===== config.mk =====
export PLATFORM = asap7
export DESIGN_NAME = serial_link_scheduler
export DESIGN_NICKNAME = d
export VERILOG_FILES = /design/src/rtl/serial_link_scheduler_pkg.sv /design/src/rtl/serial_link_scheduler_rr_arb2.sv /design/src/rtl/serial_link_scheduler.sv
export SDC_FILE = /design/constraint.sdc
export NUM_CORES = 1
export LEC_CHECK = 0
export ABC_AREA = 1
export BUFFER_PORTS_ARGS = -buffer_cell BUFx2_ASAP7_75t_R
export CORE_MARGIN = 1
export CORE_UTILIZATION = 52
export CORNER = WC
export CTS_BUF_LIST = BUFx2_ASAP7_75t_R
export DETAILED_ROUTE_END_ITERATION = 16
export PLACE_DENSITY = 0.84
export SYNTH_ARGS = -nofsm -noshare
export SYNTH_HDL_FRONTEND = slang
export SYNTH_HIERARCHICAL = 1
export SYNTH_MINIMUM_KEEP_SIZE = 0
export SYNTH_SLANG_ARGS = --single-unit

===== constraint.sdc =====
# times in ps, capacitances in fF
create_clock -name clk -period 570 [get_ports clk]
set_input_delay 28.5 -clock clk [delete_from_list [all_inputs] [get_ports clk]]
set_output_delay 28.5 -clock clk [all_outputs]
set_load 0.5 [all_outputs]

===== src/rtl/serial_link_scheduler_pkg.sv =====
// Shared definitions for the serial link scheduler: FSM state encoding,
// link mode constants and the word-width derivation.
package serial_link_scheduler_pkg;

  typedef enum logic [1:0] {
    SCH_IDLE  = 2'd0,
    SCH_START = 2'd1,
    SCH_RUN   = 2'd2,
    SCH_DRAIN = 2'd3
  } sch_state_e;

  localparam logic MODE_TX = 1'b0;
  localparam logic MODE_RX = 1'b1;

  function automatic int word_w(input int base);
    return 1 << base;
  endfunction

endpackage


===== src/rtl/serial_link_scheduler_rr_arb2.sv =====
// Two-requester round-robin arbiter; last_grant advances only when a grant
// is actually accepted.
module rr_arb2
  import serial_link_scheduler_pkg::*;
(
  input  logic clk,
  input  logic rst,
  input  logic en,
  input  logic req_tx,
  input  logic req_rx,
  input  logic accept,
  output logic gnt_tx,
  output logic gnt_rx
);

  logic last_grant;

  // Reset to RX so that TX wins the first tie.
  always_ff @(posedge clk) begin
    if (rst) begin
      last_grant <= MODE_RX;
    end else if (accept) begin
      last_grant <= gnt_rx ? MODE_RX : MODE_TX;
    end
  end

  always_comb begin
    gnt_tx = 1'b0;
    gnt_rx = 1'b0;
    if (en) begin
      if (req_tx && req_rx) begin
        gnt_tx = (last_grant == MODE_RX);
        gnt_rx = (last_grant == MODE_TX);
      end else begin
        gnt_tx = req_tx;
        gnt_rx = req_rx;
      end
    end
  end

endmodule


===== src/rtl/serial_link_scheduler.sv =====
// Command-side scheduler for the serial link core: arbitrates TX/RX word
// requests and runs one start/busy/finish handshake at a time.
module serial_link_scheduler
  import serial_link_scheduler_pkg::*;
#(
  parameter int DATA_WIDTH_BASE = 5,
  parameter int START_TIMEOUT   = 8,
  localparam int W = word_w(DATA_WIDTH_BASE)
) (
  input  logic         clk,
  input  logic         rst,
  input  logic         tx_req_valid,
  output logic         tx_req_ready,
  input  logic [W-1:0] tx_req_data,
  output logic         tx_done,
  input  logic         rx_req_valid,
  output logic         rx_req_ready,
  output logic         rx_rsp_valid,
  output logic [W-1:0] rx_rsp_data,
  output logic         err,
  output logic         link_start,
  output logic         link_mode,
  output logic [W-1:0] link_transmit_data,
  input  logic         link_busy,
  input  logic         link_finish,
  input  logic [W-1:0] link_receive_data
);

  localparam int CNT_W = $clog2(START_TIMEOUT + 1);
  localparam logic [CNT_W-1:0] CNT_LAST = CNT_W'(START_TIMEOUT - 1);

  sch_state_e state, state_nxt;
  logic [CNT_W-1:0] cnt, cnt_nxt;
  logic         start_nxt, mode_nxt, tx_done_nxt, rx_rsp_nxt, err_nxt;
  logic [W-1:0] txd_nxt, rxd_nxt;
  logic         accept, complete, abort;

  // A core that is still busy (e.g. not reset with us) blocks new grants.
  rr_arb2 u_arb (
    .clk    (clk),
    .rst    (rst),
    .en     ((state == SCH_IDLE) && !link_busy),
    .req_tx (tx_req_valid),
    .req_rx (rx_req_valid),
    .accept (accept),
    .gnt_tx (tx_req_ready),
    .gnt_rx (rx_req_ready)
  );

  assign accept = tx_req_ready | rx_req_ready;

  always_comb begin
    state_nxt   = state;
    cnt_nxt     = cnt;
    start_nxt   = link_start;
    mode_nxt    = link_mode;
    txd_nxt     = link_transmit_data;
    rxd_nxt     = rx_rsp_data;
    tx_done_nxt = 1'b0;
    rx_rsp_nxt  = 1'b0;
    err_nxt     = 1'b0;
    complete    = 1'b0;
    abort       = 1'b0;
    case (state)
      SCH_IDLE: begin
        if (accept) begin
          state_nxt = SCH_START;
          cnt_nxt   = '0;
          start_nxt = 1'b1;
          mode_nxt  = rx_req_ready ? MODE_RX : MODE_TX;
          if (tx_req_ready) txd_nxt = tx_req_data;
        end
      end
      SCH_START: begin
        if (link_busy) begin
          state_nxt = SCH_RUN;
          start_nxt = 1'b0;
        end else begin
          cnt_nxt = cnt + CNT_W'(1);
          if (cnt == CNT_LAST) begin
            state_nxt = SCH_IDLE;
            start_nxt = 1'b0;
            abort     = 1'b1;
          end
        end
      end
      SCH_RUN: begin
        // Finish wins over a simultaneous busy fall.
        if (link_finish) begin
          state_nxt = SCH_DRAIN;
          complete  = 1'b1;
          if (link_mode == MODE_RX) rxd_nxt = link_receive_data;
        end else if (!link_busy) begin
          state_nxt = SCH_IDLE;
          abort     = 1'b1;
        end
      end
      SCH_DRAIN: begin
        if (!link_busy) state_nxt = SCH_IDLE;
      end
      default: state_nxt = SCH_IDLE;
    endcase
    if (complete || abort) begin
      tx_done_nxt = (link_mode == MODE_TX);
      rx_rsp_nxt  = (link_mode == MODE_RX);
      err_nxt     = abort;
    end
  end

  always_ff @(posedge clk) begin
    if (rst) begin
      state <= SCH_IDLE;
    end else begin
      state <= state_nxt;
    end
  end

  always_ff @(posedge clk) begin
    if (rst) begin
      cnt                <= '0;
      link_start         <= 1'b0;
      link_mode          <= MODE_TX;
      link_transmit_data <= '0;
      rx_rsp_data        <= '0;
      tx_done            <= 1'b0;
      rx_rsp_valid       <= 1'b0;
      err                <= 1'b0;
    end else begin
      cnt                <= cnt_nxt;
      link_start         <= start_nxt;
      link_mode          <= mode_nxt;
      link_transmit_data <= txd_nxt;
      rx_rsp_data        <= rxd_nxt;
      tx_done            <= tx_done_nxt;
      rx_rsp_valid       <= rx_rsp_nxt;
      err                <= err_nxt;
    end
  end

endmodule

# == Yosys cells after proc, flatten, opt, wreduce, memory -nomap -nowiden ==
# Cells that the tools add are included.
# word_totals
latch_bits,0
ff_bits,76
output_inout_bits,71
mem_bits_ro,0
mem_bits_rw,0
mem_count,0
# op_classes
muxes,25
multipliers,0
n_shift,0
reduce_logical,13
addsub,1
n_lt_le_gt_ge,0
n_div,0
n_bitwise,4
eq_ne,7
# op_table
cell,count
$mux W1,14
$reduce_and A3 Y1,4
$mux W2,5
$mux W4,2
$pmux W2 S4,1
$pmux W4 S2,1
$add A4 B1 Y4 const B,1
$eq A2 B2 Y1 const B,2
$eq A4 B3 Y1 const B,1
$ne A2 B2 Y1 const B,2
$pmux W1 S2,2
$reduce_and A2 Y1,2
$ne A3 B3 Y1 const B,1
$not A1 Y1,3
$eq A2 B1 Y1 const B,1
$logic_and A1 B1 Y1,2
$logic_not A2 Y1,1
$reduce_bool A2 Y1,1
$reduce_or A2 Y1,1
$logic_not A1 Y1,1
$logic_or A1 B1 Y1,1
$or A1 B1 Y1,1

# == Depth between registers and ports, before layout ==
# Gate-level depths: netlist of the first run.
# depth
ltp_word,7
depth_mapped,11

# == Hierarchy ==
# The synthesis of the first run kept the hierarchy.
# modules_own_cells
mod,seq_area_each_um2,cells_per_inst,area_per_inst_um2,instances
serial_link_scheduler,21.870,355,47.750,1
rr_arb2,0.292,12,1.239,1

# == Worst setup path after synthesis of the first run ==
# OpenSTA, ideal clock, no wires.
# synth_path
path_type,flip-flop to flip-flop
startpoint,register state[1]
endpoint,register cnt[1]
path_buffers,1
stages_incl_launch_ff,12
required_time_ps,541.7
setup_slack_ps,131.3
t_arrival_ps,410.3
period_less_slack_ps,438.7
path_cell_list,DFFHQNx1 BUFx6f AND3x1 AND2x2 NAND2x1 INVx1 NOR2x1 INVx1 NAND2x1 NAND2x1 AND2x2 OA21x2
# synth_between
elab_chain_len,6
# synth_rtl
element,line_no,text
from (decl),serial_link_scheduler.sv:32,"sch_state_e state, state_nxt;"
from (signal assigned),serial_link_scheduler.sv:114,state <= state_nxt;
$logic_not A2 Y1,serial_link_scheduler.sv:42,".en ((state == SCH_IDLE) && !link_busy),"
$logic_and A1 B1 Y1,serial_link_scheduler.sv:42,
$mux W1,serial_link_scheduler_rr_arb2.sv:30,if (en) begin
named net rx_req_ready,serial_link_scheduler.sv:17,"output logic rx_req_ready,"
$or A1 B1 Y1,serial_link_scheduler.sv:50,assign accept = tx_req_ready | rx_req_ready;
named net accept,serial_link_scheduler.sv:36,"logic accept, complete, abort;"
$ne A2 B2 Y1 (no source line),n/a,
$reduce_and A3 Y1 (no source line),n/a,
to (signal assigned),serial_link_scheduler.sv:129,cnt <= cnt_nxt;
to (decl),serial_link_scheduler.sv:33,"logic [CNT_W-1:0] cnt, cnt_nxt;"
# The timed path passes the listed nets, and every way through them passes these cells.
# A chain may end at the register's enable or synchronous reset.

# == Worst setup path after layout of the first run ==
# layout_path
startpoint,register state[0]
endpoint,register cnt[3]
# layout_between
elab_chain_len,6
# layout_rtl
element,line_no
$logic_not A2 Y1 *,serial_link_scheduler.sv:42
$logic_and A1 B1 Y1 *,serial_link_scheduler.sv:42
$mux W1,serial_link_scheduler_rr_arb2.sv:30
$or A1 B1 Y1 *,serial_link_scheduler.sv:50
named net accept,serial_link_scheduler.sv:36
$ne A2 B2 Y1 (no source line) *,n/a
$reduce_and A3 Y1 (no source line) *,n/a
# The timed path passes the listed nets; every way through them passes the cells marked *.

==> results, run 1 <==
- The flow ran to the end, and the final reports show no timing, DRC or antenna violations.
- For the pin with the worst max-slew slack, the measured transition is 205 ps.
- Counting every net in the synthesized netlist gives 437.
- The synthesized netlist contains 23 unique library cells.
- Once detailed placement completed, the half-perimeter wirelength came to 730 um.
- The depth of the most critical reg-to-reg path is 11.
- Dividing the detail-routed wire length by the instance count gives 1.61 um.
- In the final layout, the share of cells above drive strength 1 is about three fifths.
- By area the synthesized netlist is led by DFFHQNx1_ASAP7_75t_R (45%), OA21x2_ASAP7_75t_R (14%), AOI211x1_ASAP7_75t_R (11%).
- The analysis attributes to net switching a power of 0.0758 mW.
- Of the total power, the clock network draws between 20% and 30%.
- The completed layout was analyzed and its total power is 0.266 mW.
- The arrival time reported for the critical path endpoint is approximately 560 ps.
- The clock tree synthesis step divided the H-tree into 3 levels.
- The critical path launch point type is a register.
- The via count of the first global-routing pass is roughly 4100.
- The die span in x is about 12 um.
- Wires add up to 1.17 mm.
- The number of gates resized after CTS is 0.
- The combinational power share is 24.7%.
- The count of cells along the worst hold path is 5.
- The critical path start-end classification is register to register.
- The worst slack on hold paths is 4.44 ps.
- The clock-pin slew of the registers on the worst-case setup and hold paths is 67 ps.
- The startpoint of the worst hold path is link_receive_data[2].
- The internal portion of the total power is 0.189 mW.
- The worst setup path is captured at a register.
- Among all stages on the critical path, the largest delay is contributed by DFFHQNx1_ASAP7_75t_R.
- Net switching is 28.5% of the power.
- The post-layout net count is 717.
- Clock skew on the completed layout was measured at 9.37 ps.
- The worst stage delay on the critical path is 115 ps.
- The area enclosed by the die boundary is 137 sq um.
- Of the available clock period, the critical path in the final layout requires 84.9%.
- The number of port buffers is between 100 and 150.
- Synthesis handed over a netlist of 367 instances.
- Yosys printed 33 warnings.
- In the synthesized netlist the async set-or-reset flop fraction comes to 0%.
- The peak fanout along the critical path is 6.
- The relative slew slack is around 36%.
- In this run the worst hold path is classified as input pin to register.
- Counting instances in the post-synthesis netlist gives the leading cell types as INVx1_ASAP7_75t_R (83), DFFHQNx1_ASAP7_75t_R (76), OA21x2_ASAP7_75t_R (68).
- The total setup violations reported at the end of the flow is 0.
- In the final layout, the multi-input gates occupy 20.5 sq um.
- After detailed routing, the number of remaining DRC violations is 0.
- The clock tree root driver cell is BUFx2_ASAP7_75t_R.
- The cell leakage power is 974 nW.
- Setup slack on the worst reg-to-reg path comes out at 86 ps.
- The total routing usage reported by global routing is 10.1%.
- The worst-skew pair later-pin latency is ~95 ps.
- The sequential cell area fraction in the yosys report is about 45%.
- The endpoint of the most critical register-to-register path is cnt[3].
- The number of iterations in the first detailed-routing pass is 3.
- The detail route stage leaves a number of antenna-violating nets equal to 0.
- The hold-critical path endpoint is rx_rsp_data[2].
- The initial utilization of the core area, before any placement, comes to 53.6%.
- STA puts the critical path data required time at around 640 ps.
- In this design, the critical path's most frequently occurring cell is NAND2x1_ASAP7_75t_R.
- The number of placed I/O pins is ~140.
- Of the post-synthesis cell area, the dominant cell type holds 45.2%.
- The clock tree buffer depth is 2.
- The final hold violation count is 0.
- VDD sags by at most ~0.0017 V.
- The max-slew violation count is 0.
- At the placement stage, the worst setup path has a slack of 108 ps.
- The total core area is 91.3 sq um.
- For the final routed database, the setup TNS stands at 0 ps.
- The largest total area in the synthesized netlist belongs to DFFHQNx1_ASAP7_75t_R.
- The fill cell total of the finished layout is roughly 420.
- The area taken by flip-flops and latches is around 22 sq um.
- TritonCTS built the clock tree.
- The congestion estimate from routability-driven global placement came to 0.539.
- The power per cell area is ~3700 mW/mm^2.
- The first routing iteration left 118 violations.
- The worst flop-to-flop path startpoint is state[0].
- The wire length of the first global-routing pass is 1.79 mm.
- Using the TritonRoute via totals, the vias-per-cell ratio works out to 5.71.
- The mean cell area of the mapped netlist is 0.133 sq um.
- Summing every instance area after synthesis gives roughly 49 sq um.
- Cells fill 77.8% of the core in the end.
- Synthesis inferred 76 register bits.
- The maximum number of pins on one net before global-route repair is 41.
- The main flop type after synthesis is DFFHQNx1_ASAP7_75t_R.
- The max-capacitance violation count is 0.
- Setup repair after global routing left no endpoint under its margin.
- The critical path goes through AND3x1, AND2x2, NAND2x1, INVx1, NOR2x1, INVx1, NAND2x1, NAND2x1, OR2x2, AOI21x1, BUFx2.
- The overall die height is roughly 12 um.
- Clock tree synthesis inserted a total of 9 buffers.
- The row count is 35.
- From synthesis to final layout, the design area changed by 45.1%.
- The timing-limited maximum frequency is 2070 MHz.
- The number of vias in the routed layout is between 4000 and 5000.
- Subtracting the final worst setup slack from the clock period gives 484 ps.
- Setup slack closes at 86.0 ps.
- The clock drives 76 sinks.
- The sequential cell fraction of total power is 52.2%.
- Among all cell types in the netlist, the one instantiated most often is INVx1_ASAP7_75t_R.
- The total global routing overflow is 0.
- The number of antenna diodes in the final layout is 0.
-- cell usage in the layout, fill, tap and decap left out --
master / Yosys / layout
NOR2x1_ASAP7_75t_R: 39 / 39
NAND3x1_ASAP7_75t_R: 2 / 2
OA21x2_ASAP7_75t_R: 68 / 68
AO21x1_ASAP7_75t_R: 4 / 4
INVx4_ASAP7_75t_R: 0 / 2
AND2x2_ASAP7_75t_R: 7 / 7
OAI21x1_ASAP7_75t_R: 5 / 5
DFFHQNx1_ASAP7_75t_R: 76 / 76
XNOR2x2_ASAP7_75t_R: 1 / 1
AOI21x1_ASAP7_75t_R: 8 / 8
AND3x4_ASAP7_75t_R: 1 / 1
OR2x2_ASAP7_75t_R: 1 / 1
BUFx3_ASAP7_75t_R: 0 / 1
OA211x2_ASAP7_75t_R: 2 / 2
NAND2x1_ASAP7_75t_R: 10 / 10
BUFx6f_ASAP7_75t_R: 2 / 1
INVx3_ASAP7_75t_R: 1 / 1
INVx1_ASAP7_75t_R: 83 / 82
AND3x1_ASAP7_75t_R: 3 / 3
INVx2_ASAP7_75t_R: 1 / 6
NAND2x2_ASAP7_75t_R: 1 / 1
AOI211x1_ASAP7_75t_R: 31 / 31
BUFx2_ASAP7_75t_R: 15 / 299
INVx5_ASAP7_75t_R: 0 / 1
-- critical path, delay by kind of cell, from the launching register on --
family / cells / cell delay, ps
flops: 1 / 115
simple gates: 7 / 248
buf+inv: 3 / 80
compound gates: 1 / 17
-- power groups by stage --
stage                     Sequential [mW]  Combinational (mW)  Clock [mW]
final                               0.139              0.0658      0.0612
after global routing                0.139              0.0689      0.0651
after CTS                           0.139              0.0625      0.0623
after detailed placement            0.144              0.0524           0
after global placement              0.144              0.0518           0
after floorplan                     0.144              0.0363           0
-- registers in the layout (all words and copies together) (netlist names) --
name	count
link_transmit_data	32
link_start	1
tx_done	1
rx_rsp_data	32
link_mode	1
state	2
cnt	4
u_arb/last_grant	1
rx_rsp_valid	1
err	1
-- worst max-delay path by stage --
stage	startpoint	end	slack, ps	cells after the start
floorplan	state[1]	cnt[1]	131	11
global placement	state[0]	link_transmit_data[16]	117	6
detailed placement	state[0]	link_transmit_data[6]	108	6
CTS	state[0]	link_transmit_data[14]	98	6
global route	state[0]	cnt[3]	72	11
finish	state[0]	cnt[3]	86	11
-- cells by family after synthesis --
family          Yosys count  share of synthesized area, %
simple gates             64                          12.1
compound gates          118                          29.5
xor+xnor                  1                         0.327
flops                    76                          45.2
buf+inv                 108                          12.8
-- metal layers --
metal | routed length, um | GRT usage [%] | up-vias
M4 | 85 | 2.79 | 116
M2 | 379 | 18.6 | 2055
M5 | 101 | 5.60 | 0
M1 | - | - | 1713
M6 | 0 | 0 | 0
M7 | 0 | 0 | -
M3 | 600 | 22.2 | 240
-- cell type report --
cell class / instances / area share (%)
timing repair buffer: 292 / 30.1
clock inverter: 7 / 0.718
clock buffer: 9 / 0.923
tap: 70 / 2.87
sequential: 76 / 31.2
multi-input combinational: 183 / 28.9
inverter: 85 / 5.31
-- stage by stage --
step,area [sq um],std cells
detailed placement,59.3,560
finish,71.1,722
CTS,68.9,693
global placement,59.3,560
global route,71.1,722
floorplan,49.0,367
-- timing repair --
item / CTS / global route
hold buffers: 117 / 29
setup buffers: 0 / 0
hold endpoints to repair: 69 / 14
(Power assumes the default switching activity.)
==> run 2, diff against run 1 <==
--- a/config.mk
+++ b/config.mk
@@ -5,14 +5,14 @@
 export SDC_FILE = /design/constraint.sdc
 export NUM_CORES = 1
 export LEC_CHECK = 0
-export ABC_AREA = 1
+export ABC_AREA = 0
 export BUFFER_PORTS_ARGS = -buffer_cell BUFx2_ASAP7_75t_R
 export CORE_MARGIN = 1
-export CORE_UTILIZATION = 52
+export CORE_UTILIZATION = 53
 export CORNER = WC
 export CTS_BUF_LIST = BUFx2_ASAP7_75t_R
 export DETAILED_ROUTE_END_ITERATION = 16
-export PLACE_DENSITY = 0.84
+export PLACE_DENSITY = 0.85
 export SYNTH_ARGS = -nofsm -noshare
 export SYNTH_HDL_FRONTEND = slang
 export SYNTH_HIERARCHICAL = 1
==> constraint.sdc (replaced) <==
# times in ps, capacitances in fF
create_clock -name clk -period 507 [get_ports clk]
set_input_delay 25.35 -clock clk [delete_from_list [all_inputs] [get_ports clk]]
set_output_delay 25.35 -clock clk [all_outputs]
set_load 0.5 [all_outputs]
==> run 2 against run 1 <==
Routed wire length increased by 2.7%. Register-to-register slack gained 11 ps. Highest routed layer unchanged. Power grew 21%. Worst hold slack improved by 1.1 ps. Critical endpoint is now tx_req_ready. Clock power up 7.7%. Area after synthesis increased by 6.0%. First-iteration DRC count fell by 47%. Die area increased by 3.3%. Critical path type is now register to primary output. Via count is 3.7% higher.
==> results, run 2 <==
- The routability congestion estimate was 0.524 (was 0.539).
- The leading cell type in the layout, fill and taps excluded is BUFx2_ASAP7_75t_R (unchanged).
- RSZ-0062 raised after global routing: no (unchanged).
- The row count is 36 (was 35).
- The final hold violation count is 0 (unchanged).
- The cell leakage power is 921 nW (was 974 nW).
- In the finished design, the share of the clock period the worst path needs comes to 91.4%.
- Most frequent cells in the layout: BUFx2_ASAP7_75t_R (292), INVx1_ASAP7_75t_R (77), DFFHQNx1_ASAP7_75t_R (76), OA211x2_ASAP7_75t_R (67), NAND2x1_ASAP7_75t_R (40) (was BUFx2_ASAP7_75t_R (299), INVx1_ASAP7_75t_R (82), DFFHQNx1_ASAP7_75t_R (76), OA21x2_ASAP7_75t_R (68), NOR2x1_ASAP7_75t_R (39)).
- The sum of negative setup slack is 0 ps (unchanged).
- The peak fanout along the critical path is 17 (was 6).
- The kind of capture point of the worst setup path was a primary output (was register).
- The worst stage delay on the critical path is 90 ps (was 115 ps).
- The total routing usage reported by global routing is 9.98% (was 10.1%).
- The share of the core filled with cells was 70.8% (was 77.8%).
- The number of antenna cells inserted is 0 (unchanged).
- The clock tree from TritonCTS is built (unchanged).
- The clock-pin slew of the registers on the worst-case setup and hold paths is 54 ps (was 67 ps).
- The via density per instance is 6.10 (was 5.71).
- The number of vias in the routed layout came to 4275 (was 4124).
- The area taken by flip-flops and latches is 22.2 sq um (unchanged).
- The area enclosed by the die boundary is 142 sq um (was 137 sq um).
- Result of the run: completed (unchanged).
- The max-slew violation count is 0 (unchanged).
- The number of iterations in the first detailed-routing pass is 3 (unchanged).
- The combined area of the multi-input logic cells is 18.0 sq um (was 20.5 sq um).
- The clock tree buffer depth is 2 (unchanged).
- The slowest library cell on the worst path is DFFHQNx1_ASAP7_75t_R (unchanged).
- The proportion of layout cells with a drive suffix above 1 is 59.9% (was 60.1%).
- The number of warnings printed during yosys synthesis came to 33 (unchanged).
- Timing would allow up to 2160 MHz.
- The overall die height is 11.9 um (was 11.7 um).
- The most heavily used metal layer in global routing is M3 (unchanged).
- The maximum number of pins on one net before global-route repair is 65 (was 41).
- The number of port buffers is 140 (unchanged).
- The main flop type after synthesis is DFFHQNx1_ASAP7_75t_R (unchanged).
- The total core area is 95.5 sq um (was 91.3 sq um).
- The starting DRC count in detailed routing came to 62 (was 118).
- The arrival time reported for the critical path endpoint is 438 ps (was 558 ps).
- The mean cell area of the mapped netlist was 0.123 sq um (was 0.133 sq um).
- The number of buffers created by CTS is 9 (unchanged).
- The maximum ir drop on the vdd rail was 0.00169 V (was 0.00172 V).
- The share of flip-flops with an asynchronous set or reset came to 0% (unchanged).
- The worst-skew pair later-pin latency is 97 ps (was 95 ps).
- The critical path launch point type is a register (unchanged).
- The M2 track demand over resource is 20.2% (was 18.6%).
- The post-detailed-route DRC marker count is 0 (unchanged).
- The share of the synthesized area in the top cell type is 42.7% (was 45.2%).
- The most common cell in the netlist is INVx1_ASAP7_75t_R (unchanged).
- The post-CTS repair timing setup buffer count was 0 (unchanged).
- The clock skew after layout is 8.96 ps (was 9.37 ps).
- The total setup violations reported at the end of the flow is 0 (unchanged).
- The TritonCTS sink count came to 76 (unchanged).
- The mean routed wirelength per cell is 1.71 um (was 1.61 um).
- The slew at the pin closest to its max-slew limit is 238 ps (was 205 ps).
- The number of H-tree branching levels came to 3 (unchanged).
- The initial cell density of the core is 54.4% (was 53.6%).
- The total nets after synthesis is 492 (was 437).
- The total length of routed wires was 1.20 mm (was 1.17 mm).
- The number of distinct standard cells referenced by the synthesized netlist was 24 (was 23).
- The synthesized instance count came to 422 (was 367).
- The number of placed I/O pins was 141 (unchanged).
- The max-capacitance violation count was 0 (unchanged).
- The number of nets with antenna violations after routing is 0 (unchanged).
- The M3 routing resource usage after global routing is 20.3% (was 22.2%).
- Top post-synthesis cells by area: DFFHQNx1_ASAP7_75t_R (43%), OA211x2_ASAP7_75t_R (15%), NAND2x1_ASAP7_75t_R (6.7%) (was DFFHQNx1_ASAP7_75t_R (45%), OA21x2_ASAP7_75t_R (14%), AOI211x1_ASAP7_75t_R (11%)).
- The clock period minus final worst setup slack is 463 ps.
- The die span in x is 11.9 um (was 11.7 um).
- The fill cell total of the finished layout is 440 (was 422).
- The via count of the first global-routing pass is 4032 (was 4104).
- The required time reported for the critical path endpoint came to 482 ps (was 644 ps).
- The power per cell area is 4770 mW/mm^2 (was 3740 mW/mm^2).
- The flop and latch count out of synthesis is 76 (unchanged).
- The critical path start-end classification is register to primary output (was register to register).
- Regs by FF count: link_transmit_data (32), rx_rsp_data (32), cnt (4) (unchanged).
- The total global routing overflow came to 0 (unchanged).
- The relative slew slack came to 25.7% (was 35.8%).
- Chain of cells forming the critical path: AND2x2, AND2x2, AND3x1, BUFx2, BUFx2 (was AND3x1, AND2x2, NAND2x1, INVx1, NOR2x1, INVx1, NAND2x1, NAND2x1, OR2x2, AOI21x1, BUFx2).
- The M4 demand-to-capacity share in global routing is 3.09% (was 2.79%).
- The area added between synthesis and finish is 30.2% (was 45.1%).
- The worst hold-check path type is input pin to register (unchanged).
- The wire length of the first global-routing pass is 1.81 mm (was 1.79 mm).
- The sequential cell area fraction in the yosys report is 42.7% (was 45.2%).
- The sum of net half-perimeters after detailed placement was 730 um (about the same).
- The largest area contributor in the synthesized netlist is DFFHQNx1_ASAP7_75t_R (unchanged).
- The clock tree root driver cell is BUFx2_ASAP7_75t_R (unchanged).
- Most frequent cells after synthesis: INVx1_ASAP7_75t_R (78), DFFHQNx1_ASAP7_75t_R (76), OA211x2_ASAP7_75t_R (67) (was INVx1_ASAP7_75t_R (83), DFFHQNx1_ASAP7_75t_R (76), OA21x2_ASAP7_75t_R (68)).
- The synthesized cell area was 51.9 sq um (was 49.0 sq um).
- The post-layout net count is 694 (was 717).
run 2: cell types whose count changed after synthesis, sizes merged, moves of 4 or more:
cell / before / now
NAND2: 11 / 40
NOR2: 39 / 2
OA211: 2 / 67
AO21: 4 / 37
AOI211: 31 / 1
INV: 85 / 79
OAI21: 5 / 1
AND3: 4 / 8
BUF: 23 / 92
AOI21: 8 / 2
OA21: 68 / 2
run 2: worst paths after layout:
| check | start | cells after the start | endpoint | slack (ps) |
|---|---|---|---|---|
| setup reg to reg | state[0] | 6 | rx_rsp_data[14] | 97 |
| setup / recovery | state[0] | 5 | tx_req_ready | 44 |
| hold reg to reg | link_start | 1 | link_start | 90 |
| hold / removal | rst | 4 | link_start | 6 |
run 2: timing repair:
item | in CTS | in global routing
hold buffers | 114 | 20
gates resized for setup | 0 | 0
endpoints found under the hold margin | 69 | 10
run 2: cell type report:
class | instances | share of cell area (%)
clock buffers | 10 | 1.08
clock inverters | 6 | 0.582
inverters | 79 | 5.17
multi-input cells | 175 | 26.7
flip-flops and latches | 76 | 32.8
well taps | 72 | 3.10
repair buffers | 283 | 30.6
run 2: layer usage:
layer | wire, um | share of wire (%)
M4 | 122 | 10
M5 | 88 | 7.3
M6 | 0 | 0
M3 | 589 | 49
M2 | 397 | 33
M7 | 0 | 0
run 2: logic make-up (layout without fill, tap and decap cells):
family          count (synthesis)  after routing  synth area share, %
simple gates                   59             59                 10.0
flops                          76             76                 42.7
compound gates                115            115                 24.4
xor+xnor                        1              1                0.309
buf+inv                       171            378                 22.6
run 2: metrics by stage:
stage	hold WS, ps	std cells	instance area [sq um]	power [mW]	setup slack [ps]
after floorplan	16.7	422	51.9	0.236	13.3
after global placement	60.0	551	56.7	0.246	121
after detailed placement	60.0	551	56.7	0.247	116
after CTS	-31.9	681	66.2	0.320	41.3
after global routing	0.0719	701	67.6	0.333	23.4
final	5.58	701	67.6	0.322	43.6
run 2: power by group:
| part | switching [mW] | internal [mW] |
|---|---|---|
| Sequential | 0.00409 | 0.158 |
| Clock | 0.0473 | 0.0186 |
| Combinational | 0.0423 | 0.0513 |
| Total | 0.0936 | 0.228 |
run 2: critical path: cells and delay by family (launching register included):
kind                   cells  cell delay [ps]
buffers and inverters      2              122
DFF                        1               90
and+or+nand+nor            3              128
==> run 3, diff against run 2 <==
--- a/config.mk
+++ b/config.mk
@@ -7,6 +7,7 @@
 export LEC_CHECK = 0
 export ABC_AREA = 0
 export BUFFER_PORTS_ARGS = -buffer_cell BUFx2_ASAP7_75t_R
+export CAP_MARGIN = 25
 export CORE_MARGIN = 1
 export CORE_UTILIZATION = 53
 export CORNER = WC
==> constraint.sdc (replaced) <==
# times in ps, capacitances in fF
create_clock -name clk -period 507 [get_ports clk]
set_input_delay 101.4 -clock clk [delete_from_list [all_inputs] [get_ports clk]]
set_output_delay 101.4 -clock clk [all_outputs]
set_load 0.5 [all_outputs]
==> run 3 against run 2 <==
Clock skew down 0.48 ps. Core utilization down 10 points. First-iteration DRC count up 11%. Global-route usage down 1.6 points. Cell area down 14%. Sequential share of layout area up 5.5 points. Count of clock-buffer cells in the layout up 2. Setup slack worse by 13 ps. Flip-flop and latch count unchanged. Clock power down 4.1%. Critical path type unchanged. Highest routed layer unchanged.
==> results, run 3 (synthesized netlist as in run 2, its figures left out) <==
- The max-capacitance violation count is 0 (unchanged).
- The period utilization is 93.9% (was 91.4%).
- The number of iterations in the first detailed-routing pass came to 3 (unchanged).
- Result of the run: completed (unchanged).
- The worst hold-check path type was input pin to register (unchanged).
- The cell internal power dissipation is 0.219 mW (was 0.228 mW).
- The arrival time reported for the critical path endpoint was 375 ps (was 438 ps).
- The clock period minus final worst setup slack was 476 ps (was 463 ps).
- The slew at the pin closest to its max-slew limit is 201 ps (was 238 ps).
- The via density per instance is 6.23 (was 6.10).
- The max-slew violation count is 0 (unchanged).
- The relative slew slack is 37.0% (was 25.7%).
- The final cell count without fillers is 567 (was 701).
- The total length of routed wires is 967 um (was 1.20 mm).
- The number of placed I/O pins was 141 (unchanged).
- Chain of cells forming the critical path: AND2x2, AND2x2, AND3x1, BUFx6f, BUFx2 (was AND2x2, AND2x2, AND3x1, BUFx2, BUFx2).
- The row count is 36 (unchanged).
- The post-layout net count is 561 (was 694).
- The maximum number of pins on one net before global-route repair is 65 (unchanged).
- The clock tree from TritonCTS was built (unchanged).
- The number of antenna cells inserted came to 0 (unchanged).
- Most frequent cells in the layout: BUFx2_ASAP7_75t_R (159), INVx1_ASAP7_75t_R (77), DFFHQNx1_ASAP7_75t_R (76), OA211x2_ASAP7_75t_R (67), NAND2x1_ASAP7_75t_R (40) (was BUFx2_ASAP7_75t_R (292), INVx1_ASAP7_75t_R (77), DFFHQNx1_ASAP7_75t_R (76), OA211x2_ASAP7_75t_R (67), NAND2x1_ASAP7_75t_R (40)).
- The area added between synthesis and finish is 11.6% (was 30.2%).
- The routability congestion estimate was 0.533 (was 0.524).
- The via count of the first global-routing pass is 3482 (was 4032).
- The sum of net half-perimeters after detailed placement is 719 um (was 730 um).
- The clock-pin slew of the registers on the worst-case setup and hold paths is 52 ps (was 54 ps).
- The post-detailed-route DRC marker count came to 0 (unchanged).
- The die span in x is 11.9 um (unchanged).
- The mean routed wirelength per cell is 1.71 um (about the same).
- The final worst-path setup slack is 30.7 ps (was 43.6 ps).
- The total setup violations reported at the end of the flow is 0 (unchanged).
- The starting DRC count in detailed routing is 69 (was 62).
- The wire length of the first global-routing pass came to 1.53 mm (was 1.81 mm).
- The area enclosed by the die boundary came to 142 sq um (unchanged).
- The number of port buffers is 140 (unchanged).
- The overall die height is 11.9 um (unchanged).
- The cell total after placement is 551 (unchanged).
- The net switching share of the total power is 27.8% (was 29.1%).
- The critical path start-end classification was register to primary output (unchanged).
- The sum of negative setup slack is 0 ps (unchanged).
- The clock tree buffer depth is 2 (unchanged).
- The peak fanout along the critical path is 4 (was 17).
- The kind of capture point of the worst setup path is a primary output (unchanged).
- The cell leakage power is 796 nW (was 921 nW).
- The required time reported for the critical path endpoint is 406 ps (was 482 ps).
- The number of H-tree branching levels is 3 (unchanged).
- The worst stage delay on the critical path is 90 ps (about the same).
- The sequential cell fraction of total power is 53.1% (was 50.3%).
- The clock skew after layout was 8.48 ps (was 8.96 ps).
- The clock network fraction of total power is 20.7% (was 20.5%).
- The total core area is 95.5 sq um (unchanged).
- The total routing usage reported by global routing is 8.41% (was 9.98%).
- The worst-skew pair later-pin latency is 94 ps (was 97 ps).
- The proportion of layout cells with a drive suffix above 1 is 49.1% (was 59.9%).
- The critical path launch point type is a register (unchanged).
- The number of buffers inserted for hold repair after clock tree synthesis is 0 (was 114).
- The initial cell density of the core is 54.4% (unchanged).
- The timing-limited maximum frequency is 2100 MHz (was 2160 MHz).
- The leading cell type in the layout, fill and taps excluded is BUFx2_ASAP7_75t_R (unchanged).
- The slowest library cell on the worst path is DFFHQNx1_ASAP7_75t_R (unchanged).
- The combinational power share is 26.1% (was 29.3%).
- Regs by FF count: link_transmit_data (32), rx_rsp_data (32), cnt (4) (unchanged).
- The dominant cell type by count on the critical path is AND2x2_ASAP7_75t_R.
- The clock tree root driver cell is BUFx2_ASAP7_75t_R (unchanged).
- The TritonCTS sink count was 76 (unchanged).
- The number of buffers created by CTS is 9 (unchanged).
- The final hold violation count is 0 (unchanged).
- RSZ-0062 raised after global routing: no (unchanged).
- The number of nets with antenna violations after routing is 0 (unchanged).
- The minimum setup slack after placement is 29.5 ps (was 116 ps).
- The switching power summed over all nets is 0.0847 mW (was 0.0936 mW).
- The power per cell area is 5250 mW/mm^2 (was 4770 mW/mm^2).
- The total global routing overflow is 0 (unchanged).
- The maximum ir drop on the vdd rail was 0.00177 V (was 0.00169 V).
- The share of the core filled with cells is 60.7% (was 70.8%).
- The number of vias in the routed layout came to 3533 (was 4275).
## run 3: cell types whose count changed in the layout (fill, tap and decap cells not counted)
| cell | previous run | this run |
|---|---|---|
| INVx3_ASAP7_75t_R | 2 | 1 |
| INVx2_ASAP7_75t_R | 5 | 4 |
| BUFx6f_ASAP7_75t_R | 1 | 2 |
| BUFx5_ASAP7_75t_R | 0 | 1 |
| INVx4_ASAP7_75t_R | 1 | 0 |
| BUFx2_ASAP7_75t_R | 292 | 159 |
## run 3: critical path: cells and delay by family (launching register included)
kind	cells	cell delay, ps
AND/OR/NAND/NOR	3	128
buffers and inverters	2	62
flip-flops	1	90
## run 3: final timing paths
check | from | slack (ps) | end | depth (start not counted)
worst max-delay path | state[0] | 31 | tx_req_ready | 5
worst min-delay path | link_busy | 29 | err | 2
worst max register to register | state[0] | 79 | rx_rsp_data[16] | 6
worst min register to register | link_start | 91 | link_start | 1
## run 3: layer usage
metal	wire (um)	share of wire [%]	vias to the layer above	track usage, %
M7	0	0	-	0
M6	0	0	0	0
M5	88	9.1	0	4.97
M4	115	12	91	3.38
M3	417	43	236	15.2
M2	345	36	1762	18.2
M1	-	-	1444	-
## run 3: power by group through the flow
stage	Clock (mW)	Combinational, mW	Sequential, mW
floorplan	0	0.0682	0.168
global placement	0	0.0782	0.168
detailed placement	0	0.0790	0.168
CTS	0.0648	0.0798	0.162
global route	0.0693	0.0838	0.163
finish	0.0632	0.0795	0.162
## run 3: timing repair
item                       CTS  global route
setup endpoints to repair    1             1
gates resized for setup      3             0
setup buffers                0             1
## run 3: final cells by class
| class | instances | area [sq um] |
|---|---|---|
| multi-input combinational | 175 | 18.0 |
| tap | 72 | 2.10 |
| timing repair buffer | 150 | 11.1 |
| sequential | 76 | 22.2 |
| fill | 517 | 37.6 |
| inverter | 79 | 3.50 |
| clock buffer | 12 | 0.875 |
| clock inverter | 3 | 0.175 |
## run 3: stage by stage
step	total power, mW	hold slack, ps	area [sq um]
5_1_grt	0.316	19.9	58.0
4_1_cts	0.307	23.5	57.9
3_5_place_dp	0.247	89.0	56.8
2_1_floorplan	0.236	84.8	51.9
3_3_place_gp	0.246	89.3	56.8
6_report	0.305	28.9	58.0
